File: src/rtl/rob_commit.sv
// rob_commit: retires ROB head slots each cycle, drives registered RF writes and a store-buffer handshake.
// Optional macro COMMIT_STATS_EN enables the stat_retired/stat_killed counters.
module rob_commit #(
  parameter int EXT_COUNT    = 4,
  parameter int EXTCOUNTLOG2 = $clog2(EXT_COUNT)
) (
  input  logic                    clock,
  input  logic                    reset_n,
  input  logic [EXT_COUNT-1:0]    head_valid,
  input  logic [EXT_COUNT-1:0]    head_kill,
  input  logic [4:0]              head_dest_reg [EXT_COUNT],
  input  logic [EXT_COUNT-1:0]    head_dest_valid,
  input  logic [31:0]             head_result [EXT_COUNT],
  input  logic [EXT_COUNT-1:0]    head_is_store,
  input  logic [31:0]             head_st_addr [EXT_COUNT],
  input  logic [31:0]             head_st_data [EXT_COUNT],
  input  logic                    rob_empty,
  output logic                    consume,
  output logic [EXTCOUNTLOG2-1:0] consume_count,
  output logic [EXT_COUNT-1:0]    rf_we,
  output logic [4:0]              rf_waddr [EXT_COUNT],
  output logic [31:0]             rf_wdata [EXT_COUNT],
  output logic                    st_req,
  output logic [31:0]             st_addr,
  output logic [31:0]             st_data,
  input  logic                    st_ack,
  output logic [31:0]             stat_retired,
  output logic [31:0]             stat_killed
);
  typedef enum logic {RUN, ST_WAIT} state_t;
  state_t state, state_nx;
  logic [EXT_COUNT-1:0] grp, ret, wr, we_nx;
  logic [EXTCOUNTLOG2:0] n, n_m1;
  logic stop, st_start, unused_bits;
  always_comb begin
    grp = '0;
    n = '0;
    stop = 1'b0;
    for (int i = 0; i < EXT_COUNT; i++) begin
      stop = stop | ~head_valid[i] | (head_is_store[i] & ~head_kill[i]);
      grp[i] = ~stop;
      n = n + {{EXTCOUNTLOG2{1'b0}}, ~stop};
    end
    n_m1 = n - {{EXTCOUNTLOG2{1'b0}}, 1'b1};
    st_start = (state == RUN) & ~rob_empty & head_valid[0] & head_is_store[0] & ~head_kill[0];
    consume = ~rob_empty & ((state == RUN) ? |grp : st_ack);
    consume_count = (state == RUN) ? n_m1[EXTCOUNTLOG2-1:0] : '0;
    ret = ~consume ? '0 : (state == RUN) ? grp : {{(EXT_COUNT-1){1'b0}}, 1'b1};
    state_nx = rob_empty ? state : (state == RUN) ? (st_start ? ST_WAIT : RUN) : (st_ack ? RUN : ST_WAIT);
    for (int i = 0; i < EXT_COUNT; i++)
      wr[i] = ret[i] & ~head_kill[i] & head_dest_valid[i] & (head_dest_reg[i] != 5'd0);
    // a later slot writing the same register overrides earlier ones in the group
    for (int i = 0; i < EXT_COUNT; i++) begin
      we_nx[i] = wr[i];
      for (int j = i + 1; j < EXT_COUNT; j++)
        if (wr[j] && head_dest_reg[j] == head_dest_reg[i]) we_nx[i] = 1'b0;
    end
    unused_bits = n_m1[EXTCOUNTLOG2];
    for (int i = 1; i < EXT_COUNT; i++)
      unused_bits = unused_bits ^ (^head_st_addr[i]) ^ (^head_st_data[i]);
  end
  always_ff @(posedge clock or negedge reset_n)
    if (!reset_n) state <= RUN;
    else state <= state_nx;
  assign st_req = (state == ST_WAIT);
  always_ff @(posedge clock or negedge reset_n)
    if (!reset_n) begin
      st_addr <= '0;
      st_data <= '0;
      rf_we <= '0;
      rf_waddr <= '{default: '0};
      rf_wdata <= '{default: '0};
    end else begin
      rf_we <= we_nx;
      rf_waddr <= head_dest_reg;
      rf_wdata <= head_result;
      if (st_start) begin
        st_addr <= head_st_addr[0];
        st_data <= head_st_data[0];
      end
    end
`ifdef COMMIT_STATS_EN
  logic [31:0] add_r, add_k;
  always_comb begin
    add_r = '0;
    add_k = '0;
    for (int i = 0; i < EXT_COUNT; i++) begin
      add_r = add_r + {31'd0, ret[i] & ~head_kill[i]};
      add_k = add_k + {31'd0, ret[i] & head_kill[i]};
    end
  end
  always_ff @(posedge clock or negedge reset_n)
    if (!reset_n) begin
      stat_retired <= '0;
      stat_killed <= '0;
    end else begin
      stat_retired <= stat_retired + add_r;
      stat_killed <= stat_killed + add_k;
    end
`else
  assign stat_retired = '0;
  assign stat_killed = '0;
`endif
endmodule
File: config.mk
export PLATFORM = ihp-sg13g2
export DESIGN_NAME = rob_commit
export DESIGN_NICKNAME = d
export VERILOG_FILES = /design/src/rtl/rob_commit.sv
export SDC_FILE = /design/constraint.sdc
export NUM_CORES = 1
export LEC_CHECK = 0
export ABC_AREA = 1
export BUFFER_PORTS_ARGS = -buffer_cell sg13g2_buf_2
export CAP_MARGIN = 0
export CELL_PAD_IN_SITES_DETAIL_PLACEMENT = 1
export CELL_PAD_IN_SITES_GLOBAL_PLACEMENT = 2
export CORE_MARGIN = 20
export CORE_UTILIZATION = 26
export CTS_CLUSTER_DIAMETER = 50
export DETAILED_ROUTE_END_ITERATION = 12
export GPL_TIMING_DRIVEN = 0
export PLACE_DENSITY = 0.87
export SKIP_CTS_REPAIR_TIMING = 1
export SLEW_MARGIN = 20
export SYNTH_ARGS = -nofsm -noshare
export SYNTH_HDL_FRONTEND = slang
export SYNTH_SLANG_ARGS = --single-unit
File: constraint.sdc
create_clock -name clock -period 1.3 [get_ports clock]
set_input_delay 0.195 -clock clock [delete_from_list [all_inputs] [get_ports clock]]
set_output_delay 0.195 -clock clock [all_outputs]
set_load 0.03 [all_outputs]
After elaboration in Yosys (flattened, before gate mapping)
Cells that the tools add are included.
{ "word_totals": {"register_bits": 217, "inputBits": 424} }
{ "classes": {"n_bitwise": 42, "add_sub_neg": 4, "mux": 13, "reduce_logical": 11, "eq_ne": 6} }
{ "ops": {"columns": ["op", "n"], "rows": [
  ["$eq 5x5->1", 6],
  ["$and 1x1->1", 21],
  ["$reduce_bool 5->1", 4],
  ["$not 1->1", 14],
  ["$mux 1", 10],
  ["$mux 4", 2],
  ["$or 1x1->1", 7],
  ["$logic_and 1x1->1", 6],
  ["$add 2x1->2", 2],
  ["$reduce_or 4->1", 1],
  ["$add 1x1->2", 1],
  ["$mux 2", 1],
  ["$sub 2x1->2 const B", 1]
]} }

Logic depth before layout (Yosys ltp)
Gate-level depths: netlist (run 1).
{ "logic_depth": {"word_depth": 21, "depth_mapped": 10} }

Worst setup path before layout (run 1)
Ideal clock, no wire load.
{ "synth_path": {"kind": "input to output", "from": "input port head_is_store[0]", "to": "output port consume_count[0]", "required_ns": 1.105, "slack_ns": 0.198, "arrival_ns": 0.907, "path_stages": 9, "n_path_buf": 0, "cell_sequence": "inv_1 -> nor2_1 -> nor2b_1 -> nand2_1 -> nor2b_1 -> inv_1 -> nor2_1 -> nor2_1 -> o21ai_1"} }
{ "synth_via": {"elab_chain_len": 12, "elab_cells_between_ends": 17, "cone_classes": "add/sub (4); mux (1); bitwise (12)"} }
{ "synth_lines": {"columns": ["item", "line", "source"], "rows": [
  ["start, declared", "14", "input logic [EXT_COUNT-1:0] head_is_store,"],
  ["$and 1x1->1 (*)", "40", "stop = stop | ~head_valid[i] | (head_is_store[i] & ~head_kill[i]);"],
  ["$or 1x1->1 (*)", "40", null],
  ["branches (longest 7 deep; another with $add 2x1->2)", null, null],
  ["$add 2x1->2 (*)", "42", "n = n + {{EXTCOUNTLOG2{1'b0}}, ~stop};"],
  ["$sub 2x1->2 (*)", "44", "n_m1 = n - {{EXTCOUNTLOG2{1'b0}}, 1'b1};"],
  ["$mux 2 (*)", "47", "consume_count = (state == RUN) ? n_m1[EXTCOUNTLOG2-1:0] : '0;"],
  ["end, declared", "19", "output logic [EXTCOUNTLOG2-1:0] consume_count,"]
]} }
Every way passes the cells marked *.

==> results of run 1 <==
==> worst max-delay path: cells and delay by family <==
family	cells	cell delay, ps
buffers and inverters	6	1170
==> layout by cell type (no fill, tap or decap), types with 10 or more instances in the layout <==
cell type / instances
mux2_1: 64
buf_8: 10
dfrbpq_1: 216
xor2_1: 10
xnor2_1: 20
buf_16: 43
buf_1: 102
tielo: 64
buf_2: 456
nor2_1: 15
buf_4: 12
nand2_1: 18
dlygate4sd3_1: 137
inv_1: 14
==> layout make-up <==
class / count / area, um2
clock buffer: 53 / 2186
inverter: 13 / 78.02
tie: 64 / 464.5
timing repair buffer: 636 / 6728
sequential: 217 / 10630
multi-input combinational: 166 / 2201
buffer: 71 / 560.7
clock inverter: 11 / 81.65
fill: 3238 / 27700
==> worst min path at each step <==
stage | cells past startpoint | start | slack, ps | end
final | 1 | head_dest_reg[17] | 40 | rf_waddr[17]$_DFF_PN0_
after floorplan | 0 | head_dest_reg[0] | 230 | rf_waddr[0]$_DFF_PN0_
after global routing | 1 | head_dest_reg[6] | -3 | rf_waddr[6]$_DFF_PN0_
after CTS | 1 | head_result[5] | -50 | rf_wdata[5]$_DFF_PN0_
after detailed placement | 1 | head_result[1] | 290 | rf_wdata[1]$_DFF_PN0_
after global placement | 1 | head_result[93] | 290 | rf_wdata[93]$_DFF_PN0_
==> power groups by stage <==
stage	combinational [mW]	clock [mW]	sequential [mW]
5_1_grt	2.93	8.14	10.1
6_report	2.78	7.83	10.0
3_3_place_gp	2.39	0	10.1
2_1_floorplan	0.524	0	10.8
4_1_cts	2.46	7.80	10.0
3_5_place_dp	2.45	0	10.1
==> sequential cells by signal, summed over array words and instances (netlist names) <==
| register | cells |
|---|---|
| st_data | 32 |
| st_addr | 32 |
| rf_wdata | 128 |
| st_req | 1 |
| rf_waddr | 20 |
| rf_we | 4 |
==> cell families (layout without fill, tap and decap cells) <==
family / after synthesis / in the layout / synth area share
compound gates: 8 / 8 / 0.005390
xor+xnor: 30 / 30 / 0.03234
buf+inv: 84 / 784 / 0.04703
flops: 217 / 217 / 0.7895
mux: 64 / 64 / 0.08624
other cells: 1 / 64 / 0.0005390
simple gates: 64 / 64 / 0.03894
==> per-stage QoR <==
stage / utilization / instance area, um2 / setup WS, ps / instances
after floorplan: - / 13920 / 197.6 / 531
after global routing: 0.4529 / 22930 / -8.979 / 1231
after global placement: 0.3558 / 18010 / -1736 / 982
final: 0.4529 / 22930 / 37.65 / 1231
after detailed placement: 0.3621 / 18330 / -385.1 / 1026
after CTS: 0.4069 / 20600 / -361.1 / 1090
==> routing by layer <==
metal	wire, um	share of wire	GRT usage	vias to the layer above
Metal2	27870	0.50	0.1874	3125
Metal4	566	0.010	0.0005396	0
Metal1	-	-	-	3093
Metal3	27450	0.49	0.1587	61
Metal5	0	0	0	-
==> impl_metrics.py, run 1 <==
metrics = {
    "outcome": {
        "status": "finished clean",
    },
    "sta": {
        "slew_violations": 0,
        "finClkSkew_ps": 9.651,
        "clock.fmax_mhz": 792.2,
        "fin_tns_setup_ps": 0,
        "post-route-period-util": 0.9710,
        "hold_viol_final": 0,
        "setup_viol_count_final": 0,
        "timing.hold.ws_ps": 42.49,
        "drv_fanout": 0,
        "max_slew_margin": 0.8865,
        "worst_slew_pin_slew_ps": 284.5,
        "fin_crit_ps": 1262,
    },
    "yosys": {
        "yosysSeqAreaShare": 0.7895,
        "ys_warn_count": 1,
        "ys_types": 20,
        "synth_top_area_cell": "dfrbpq_1",
        "post-synth-top-area-fraction": 0.7895,
        "yosysMostFrequentCell": "dfrbpq_1",
        "ys.flop_type": "dfrbpq_1",
        "synth_area_leaders": "dfrbpq_1 79%, mux2_1 8.6%, buf_1 3.4%",
        "yosys-top-cells-count": "217 x dfrbpq_1, 64 x buf_1, 64 x mux2_1",
        "ys_seq_elements": 217,
        "avgSynthCellArea_um2": 28.77,
        "synth_cells": 468,
        "synth_area_mm2": 0.01346,
    },
    "grt": {
        "grt_usage": 0.08617,
        "grt_pass1_vias": 6170,
        "grt_pass1_wl_um": 64840,
        "antenna_found_initial": 0,
        "grt_start_max_net_pins": 9,
        "grt_overflow": 0,
    },
    "setup_path": {
        "critPathSlowestCell": "buf_1",
        "cp-startpoint": "reset_n",
        "cp.arrival_ps": 1370,
        "end_kind": "asynchronous set/reset pin",
        "worstPathRequired_ps": 1410,
        "cp_common_cell": "buf_1",
        "timing.rr.start": "st_req$_DFFE_PN0N_",
        "worstReg2RegEnd": "st_data[26]$_DFFE_PN0P_",
        "cp_max_fo": 8,
        "slowest_delay_ps": 290,
        "crit_path_end": "rf_wdata[28]$_DFF_PN0_",
        "rrSetupSlack_ps": 150,
        "ff2ff_path_depth": 7,
        "critPathLaunchType": "primary input",
        "crit_type": "primary input to asynchronous set/reset pin",
        "crit_chain": "buf_2 -> buf_1 -> buf_1 -> buf_1 -> buf_1 -> buf_1",
    },
    "place": {
        "place.detailed.hpwl_um": 40330,
        "port_buffers": 451,
        "gp_congestion": 0.6966,
    },
    "drt": {
        "route.detailed.drc": 0,
        "routed-via-count": 6279,
        "wl_um": 55890,
        "drt_first_iter_violations": 261,
        "drtPass1Iterations": 4,
        "viasPerCell": 5.101,
        "wl_per_cell_um": 45.41,
        "postRouteAntennaNets": 0,
    },
    "clocking": {
        "clk_pin_slew_ps": 30,
        "cts_buffers": 42,
        "clk_latency_ps": 300,
        "htreeDepth": 3,
        "cts_max_path_buffers": 3,
        "cts_tree": "done",
        "root_buffer": "buf_8",
        "clock-sinks": 217,
    },
    "power": {
        "seqPwrFrac": 0.486,
        "power_frac_clock": 0.379,
        "p_int_mw": 16.34,
        "p_sw_frac": 0.2087,
        "leakagePower_nw": 1841,
        "pwr-share-comb": 0.135,
        "switchingPower_mw": 4.310,
        "cellPowerDensity_mw_per_mm2": 900.5,
        "irDropWorstVdd_mv": 7.250,
        "fin_total_pwr_mw": 20.65,
    },
    "finish": {
        "antennaDiodeCount": 0,
        "final_nets": 1635,
        "syn_to_final_growth_pct": 70.31,
        "drive_gt1_frac": 0.4338,
    },
    "die": {
        "dieArea_mm2": 0.07159,
        "start_util": 0.2659,
        "dieWidth_um": 267.6,
        "rows": 59,
        "tapCellCount": 0,
        "fp.dieH_um": 267.6,
        "core_area_mm2": 0.05063,
        "io_pins": 708,
    },
    "job": {
        "maxCapViolations": 0,
    },
    "min_path": {
        "hp-class": "primary input to flip-flop",
    },
}
(Power assumes the default switching activity.)
==> run 2, diff against run 1 <==
Settings changed: MAX_ROUTING_LAYER from default to Metal4.
==> run 2 against run 1 <==
Effect of this change:
- the run now ends with setup timing unresolved
- first-iteration DRC count fell by 0.38%
- die area did not move
- clock skew rose by 0.92 ps
- largest cell class unchanged
- count of clock-buffer cells in the layout did not move
- power rose by 0.20%
==> impl_metrics.py, run 2 (synthesized netlist as in run 1, its figures left out) <==
metrics = {
    "outcome": {
        "status": "complete, but fails checks",
        "violations": "setup timing",
    },
    "grt": {
        "grt_pass1_wl_um": 64980,
        "grt_overflow": 0,
        "grt_start_max_net_pins": 9,
        "antenna_found_initial": 0,
        "grt_pass1_vias": 6224,
        "grt_usage": 0.1192,
    },
    "setup_path": {
        "critPathSlowestCell": "buf_1",
        "worstPathRequired_ps": 1410,
        "crit_chain": "buf_2 -> buf_1 -> buf_1 -> buf_1 -> buf_1 -> buf_1",
        "end_kind": "asynchronous set/reset pin",
        "critPathLaunchType": "primary input",
        "cp.arrival_ps": 1440,
        "cp_common_cell": "buf_1",
        "crit_type": "primary input to asynchronous set/reset pin",
        "slowest_delay_ps": 300,
        "cp_max_fo": 8,
    },
    "sta": {
        "post-route-period-util": 1.028,
        "finClkSkew_ps": 10.57,
        "drv_fanout": 0,
        "hold_viol_final": 0,
        "setup_viol_count_final": 8,
        "setup_ws_ps": -36.46,
        "clock.fmax_mhz": 748.2,
        "worst_slew_pin_slew_ps": 291.3,
        "slew_violations": 0,
        "fin_crit_ps": 1336,
        "max_slew_margin": 0.8838,
    },
    "clocking": {
        "clock-sinks": 217,
        "root_buffer": "buf_8",
        "cts_buffers": 42,
        "cts_max_path_buffers": 3,
        "cts_tree": "done",
        "htreeDepth": 3,
        "clk_pin_slew_ps": 30,
        "clk_latency_ps": 300,
    },
    "finish": {
        "drive_gt1_frac": 0.4338,
        "syn_to_final_growth_pct": 70.31,
        "antennaDiodeCount": 0,
        "post-route-cell-area_mm2": 0.02293,
        "fill_cells": 3243,
        "largest_reg_flops": 128,
        "stdcell_count": 1231,
        "final_util": 0.4529,
        "final_cell_mix": "456 x buf_2, 216 x dfrbpq_1, 137 x dlygate4sd3_1",
        "top_regs": "rf_wdata x128, st_addr x32, st_data x32",
        "top_register": "rf_wdata",
        "final_nets": 1635,
        "mostFrequentLayoutCell": "buf_2",
    },
    "die": {
        "tapCellCount": 0,
        "io_pins": 708,
        "dieArea_mm2": 0.07159,
        "rows": 59,
        "dieWidth_um": 267.6,
        "core_area_mm2": 0.05063,
        "start_util": 0.2659,
        "fp.dieH_um": 267.6,
    },
    "drt": {
        "drt_first_iter_violations": 260,
        "wl_um": 56590,
        "route.detailed.drc": 0,
        "wl_per_cell_um": 45.97,
        "viasPerCell": 5.175,
        "routed-via-count": 6371,
        "postRouteAntennaNets": 0,
        "drtPass1Iterations": 4,
    },
    "power": {
        "irDropWorstVdd_mv": 8.181,
        "leakagePower_nw": 1839,
        "fin_total_pwr_mw": 20.69,
        "cellPowerDensity_mw_per_mm2": 902.3,
    },
    "place": {
        "place.detailed.hpwl_um": 40330,
        "dp.cells": 1026,
        "port_buffers": 451,
        "place_area_mm2": 0.01833,
        "gp_congestion": 0.8687,
    },
    "job": {
        "maxCapViolations": 0,
    },
    "min_path": {
        "hp-class": "primary input to flip-flop",
    },
}
==> run 2: cell counts in the layout (fill, tap and decap cells not counted) <==
Identical to the previous run, type by type.
==> run 2: layout make-up <==
class | instances | area (um2) | area share
clock inverter | 11 | 81.65 | 0.003560
tie | 64 | 464.5 | 0.02025
inverter | 13 | 78.02 | 0.003402
multi-input combinational | 166 | 2201 | 0.09597
sequential | 217 | 10630 | 0.4636
timing repair buffer | 636 | 6728 | 0.2934
buffer | 71 | 560.7 | 0.02445
clock buffer | 53 | 2186 | 0.09534
==> run 2: path summary, 6_finish.rpt <==
path | startpoint | endpoint | slack (ps) | depth (start not counted)
worst max-delay path | reset_n | rf_wdata[102]$_DFF_PN0_ | -40 | 6
worst min-delay path | head_dest_reg[6] | rf_waddr[6]$_DFF_PN0_ | 40 | 1
worst max register to register | st_req$_DFFE_PN0N_ | st_data[26]$_DFFE_PN0P_ | 140 | 7
worst min register to register | st_data[30]$_DFFE_PN0P_ | st_data[30]$_DFFE_PN0P_ | 320 | 1
max in group clock | head_is_store[0] | consume_count[0] | 90 | 11
min in group asynchronous | reset_n | rf_wdata[91]$_DFF_PN0_ | 470 | 3
==> run 2: critical path, delay by kind of cell <==
family	cells	cell delay, ps
buffers and inverters	6	1230
==> run 2: power by group <==
group          switching (mW)  internal [mW]
sequential              0.252           9.80
combinational            1.64           1.15
clock                    2.46           5.39
total                    4.35           16.3
==> run 2: per-layer routing <==
metal / routed length, um / part of all wire / up-vias / track usage
Metal5: 0 / 0 / - / -
Metal2: 28340 / 0.50 / 3203 / 0.1876
Metal1: - / - / 3097 / -
Metal3: 27720 / 0.49 / 71 / 0.1585
Metal4: 534 / 0.0094 / 0 / 0.0005396
==> run 2: through the flow <==
step / hold WS [ps] / setup WS (ps) / TNS [ps]
floorplan: 227.2 / 197.6 / 0
global placement: 286.1 / -1736 / -362150
detailed placement: 286.3 / -385.1 / -29140
CTS: -50.84 / -361.1 / -12590
global route: -2.591 / -38.69 / -345.3
finish: 37.93 / -36.46 / -288.0
==> run 3, diff against run 2 <==
Settings changed: PLACE_DENSITY 0.87 to default, PLACE_DENSITY_LB_ADDON from default to 0.1.
==> run 3 against run 2 <==
Effect of this change:
- the flow now finishes without violations
- via count is 6.1% lower
- non-clock buffer count decreased by 10
- register-to-register slack lost 30 ps
- sequential cell count unchanged
- wire length decreased by 11%
- first-iteration DRC count is 33% lower
- critical path depth did not move
- power grew 0.48%
- count of clock-buffer cells in the layout is 3 higher
- critical path type unchanged
- highest routed layer unchanged
==> impl_metrics.py, run 3 (synthesized netlist as in run 1, its figures left out) <==
metrics = {
    "outcome": {
        "status": "finished clean",
    },
    "setup_path": {
        "cp.arrival_ps": 1380,
        "cp_common_cell": "buf_1",
        "worstPathRequired_ps": 1410,
        "ff2ff_path_depth": 7,
        "slowest_delay_ps": 280,
        "crit_type": "primary input to asynchronous set/reset pin",
        "end_kind": "asynchronous set/reset pin",
        "critPathSlowestCell": "buf_1",
        "crit_chain": "buf_2 -> buf_1 -> buf_1 -> buf_1 -> buf_1 -> buf_1",
        "cp_max_fo": 8,
        "critPathLaunchType": "primary input",
    },
    "drt": {
        "viasPerCell": 4.863,
        "drt_first_iter_violations": 173,
        "route.detailed.drc": 0,
        "wl_per_cell_um": 40.76,
        "drtPass1Iterations": 5,
        "wl_um": 50130,
        "postRouteAntennaNets": 0,
        "routed-via-count": 5981,
    },
    "finish": {
        "final_util": 0.4523,
        "syn_to_final_growth_pct": 70.09,
        "seq_area_mm2": 0.01063,
        "antennaDiodeCount": 0,
        "final_nets": 1629,
        "final_cell_mix": "454 x buf_2, 217 x dfrbpq_1, 129 x dlygate4sd3_1",
        "fill_cells": 3224,
        "post-route-cell-area_mm2": 0.02290,
        "top_register": "rf_wdata",
        "top_regs": "rf_wdata x128, st_addr x32, st_data x32",
        "drive_gt1_frac": 0.4350,
        "mostFrequentLayoutCell": "buf_2",
        "largest_reg_flops": 128,
        "multi_input_area_mm2": 0.002206,
        "stdcell_count": 1230,
    },
    "power": {
        "leakagePower_nw": 1849,
        "fin_total_pwr_mw": 20.79,
        "irDropWorstVdd_mv": 11.10,
        "cellPowerDensity_mw_per_mm2": 907.8,
    },
    "sta": {
        "slew_violations": 0,
        "clock.fmax_mhz": 785.6,
        "fin_crit_ps": 1273,
        "drv_fanout": 0,
        "max_slew_margin": 0.8870,
        "worst_slew_pin_slew_ps": 283.2,
        "finClkSkew_ps": 5.015,
        "hold_viol_final": 0,
        "fin_tns_setup_ps": 0,
        "setup_viol_count_final": 0,
        "post-route-period-util": 0.9792,
    },
    "clocking": {
        "clk_pin_slew_ps": 30,
        "cts_buffers": 46,
        "clk_latency_ps": 300,
        "clock-sinks": 217,
        "htreeDepth": 3,
        "cts_max_path_buffers": 3,
        "cts_tree": "done",
        "root_buffer": "buf_8",
    },
    "die": {
        "fp.dieH_um": 267.6,
        "core_area_mm2": 0.05063,
        "dieWidth_um": 267.6,
        "start_util": 0.2659,
        "io_pins": 708,
        "tapCellCount": 0,
        "dieArea_mm2": 0.07159,
        "rows": 59,
    },
    "job": {
        "maxCapViolations": 0,
    },
    "grt": {
        "grt_start_max_net_pins": 9,
        "grt_pass1_vias": 6296,
        "grt_usage": 0.1110,
        "grt_pass1_wl_um": 60360,
        "grt_overflow": 0,
        "antenna_found_initial": 0,
    },
    "min_path": {
        "holdPathStages": 1,
        "hp-class": "primary input to flip-flop",
    },
    "place": {
        "dp.cells": 1026,
        "port_buffers": 451,
        "place.detailed.hpwl_um": 38130,
        "gp_congestion": 0.8204,
        "place_area_mm2": 0.01833,
    },
}
-- run 3: changes by cell type in the layout (fill, tap and decap cells not counted), moves of 2 or more --
cell and delta:
buf_2 -2, buf_8 +3, dlygate4sd3_1 -8, inv_1 +6
inv_2 -3, inv_4 +3
-- run 3: critical path, delay by kind of cell --
family	cells	cell delay, ps
buffers and inverters	6	1190
-- run 3: per-stage QoR --
step / setup WS, ps / hold WS (ps)
global placement: -1958 / 286.1
global route: -39.65 / 0.4342
detailed placement: -422.7 / 286.3
finish: 27.06 / 28.48
floorplan: 197.6 / 227.2
CTS: -264.5 / -46.73
-- run 3: cell type report --
class                           count  share of cell area
Buffer                             71             0.02448
Clock buffer                       56             0.09856
Clock inverter                     17            0.005704
Inverter                           13            0.003169
Multi-Input combinational cell    166             0.09634
Sequential cell                   217              0.4642
Tie cell                           64             0.02028
Timing Repair Buffer              626              0.2873
-- run 3: report_power, final --
group	switching [mW]	total (mW)	internal, mW
Clock	2.47	8.06	5.59
Combinational	1.58	2.72	1.14
Sequential	0.216	10.0	9.80
-- run 3: per-layer routing --
layer,vias to the layer above,wire [um],track usage
Metal2,2855,22490,0.1503
Metal1,3096,-,-
Metal5,-,0,-
Metal3,30,27480,0.1672
Metal4,0,165,0
-- run 3: path summary, 6_finish.rpt --
check / from / end / slack [ps]
max in group clock: st_req$_DFFE_PN0N_ / st_data[28]$_DFFE_PN0P_ / 110
min in group asynchronous: reset_n / st_req$_DFFE_PN0N_ / 320
worst max-delay path: reset_n / rf_wdata[90]$_DFF_PN0_ / 30
worst min-delay path: head_dest_reg[16] / rf_waddr[16]$_DFF_PN0_ / 30
worst min register to register: st_addr[30]$_DFFE_PN0P_ / st_addr[30]$_DFFE_PN0P_ / 310
worst max register to register: st_req$_DFFE_PN0N_ / st_data[28]$_DFFE_PN0P_ / 110
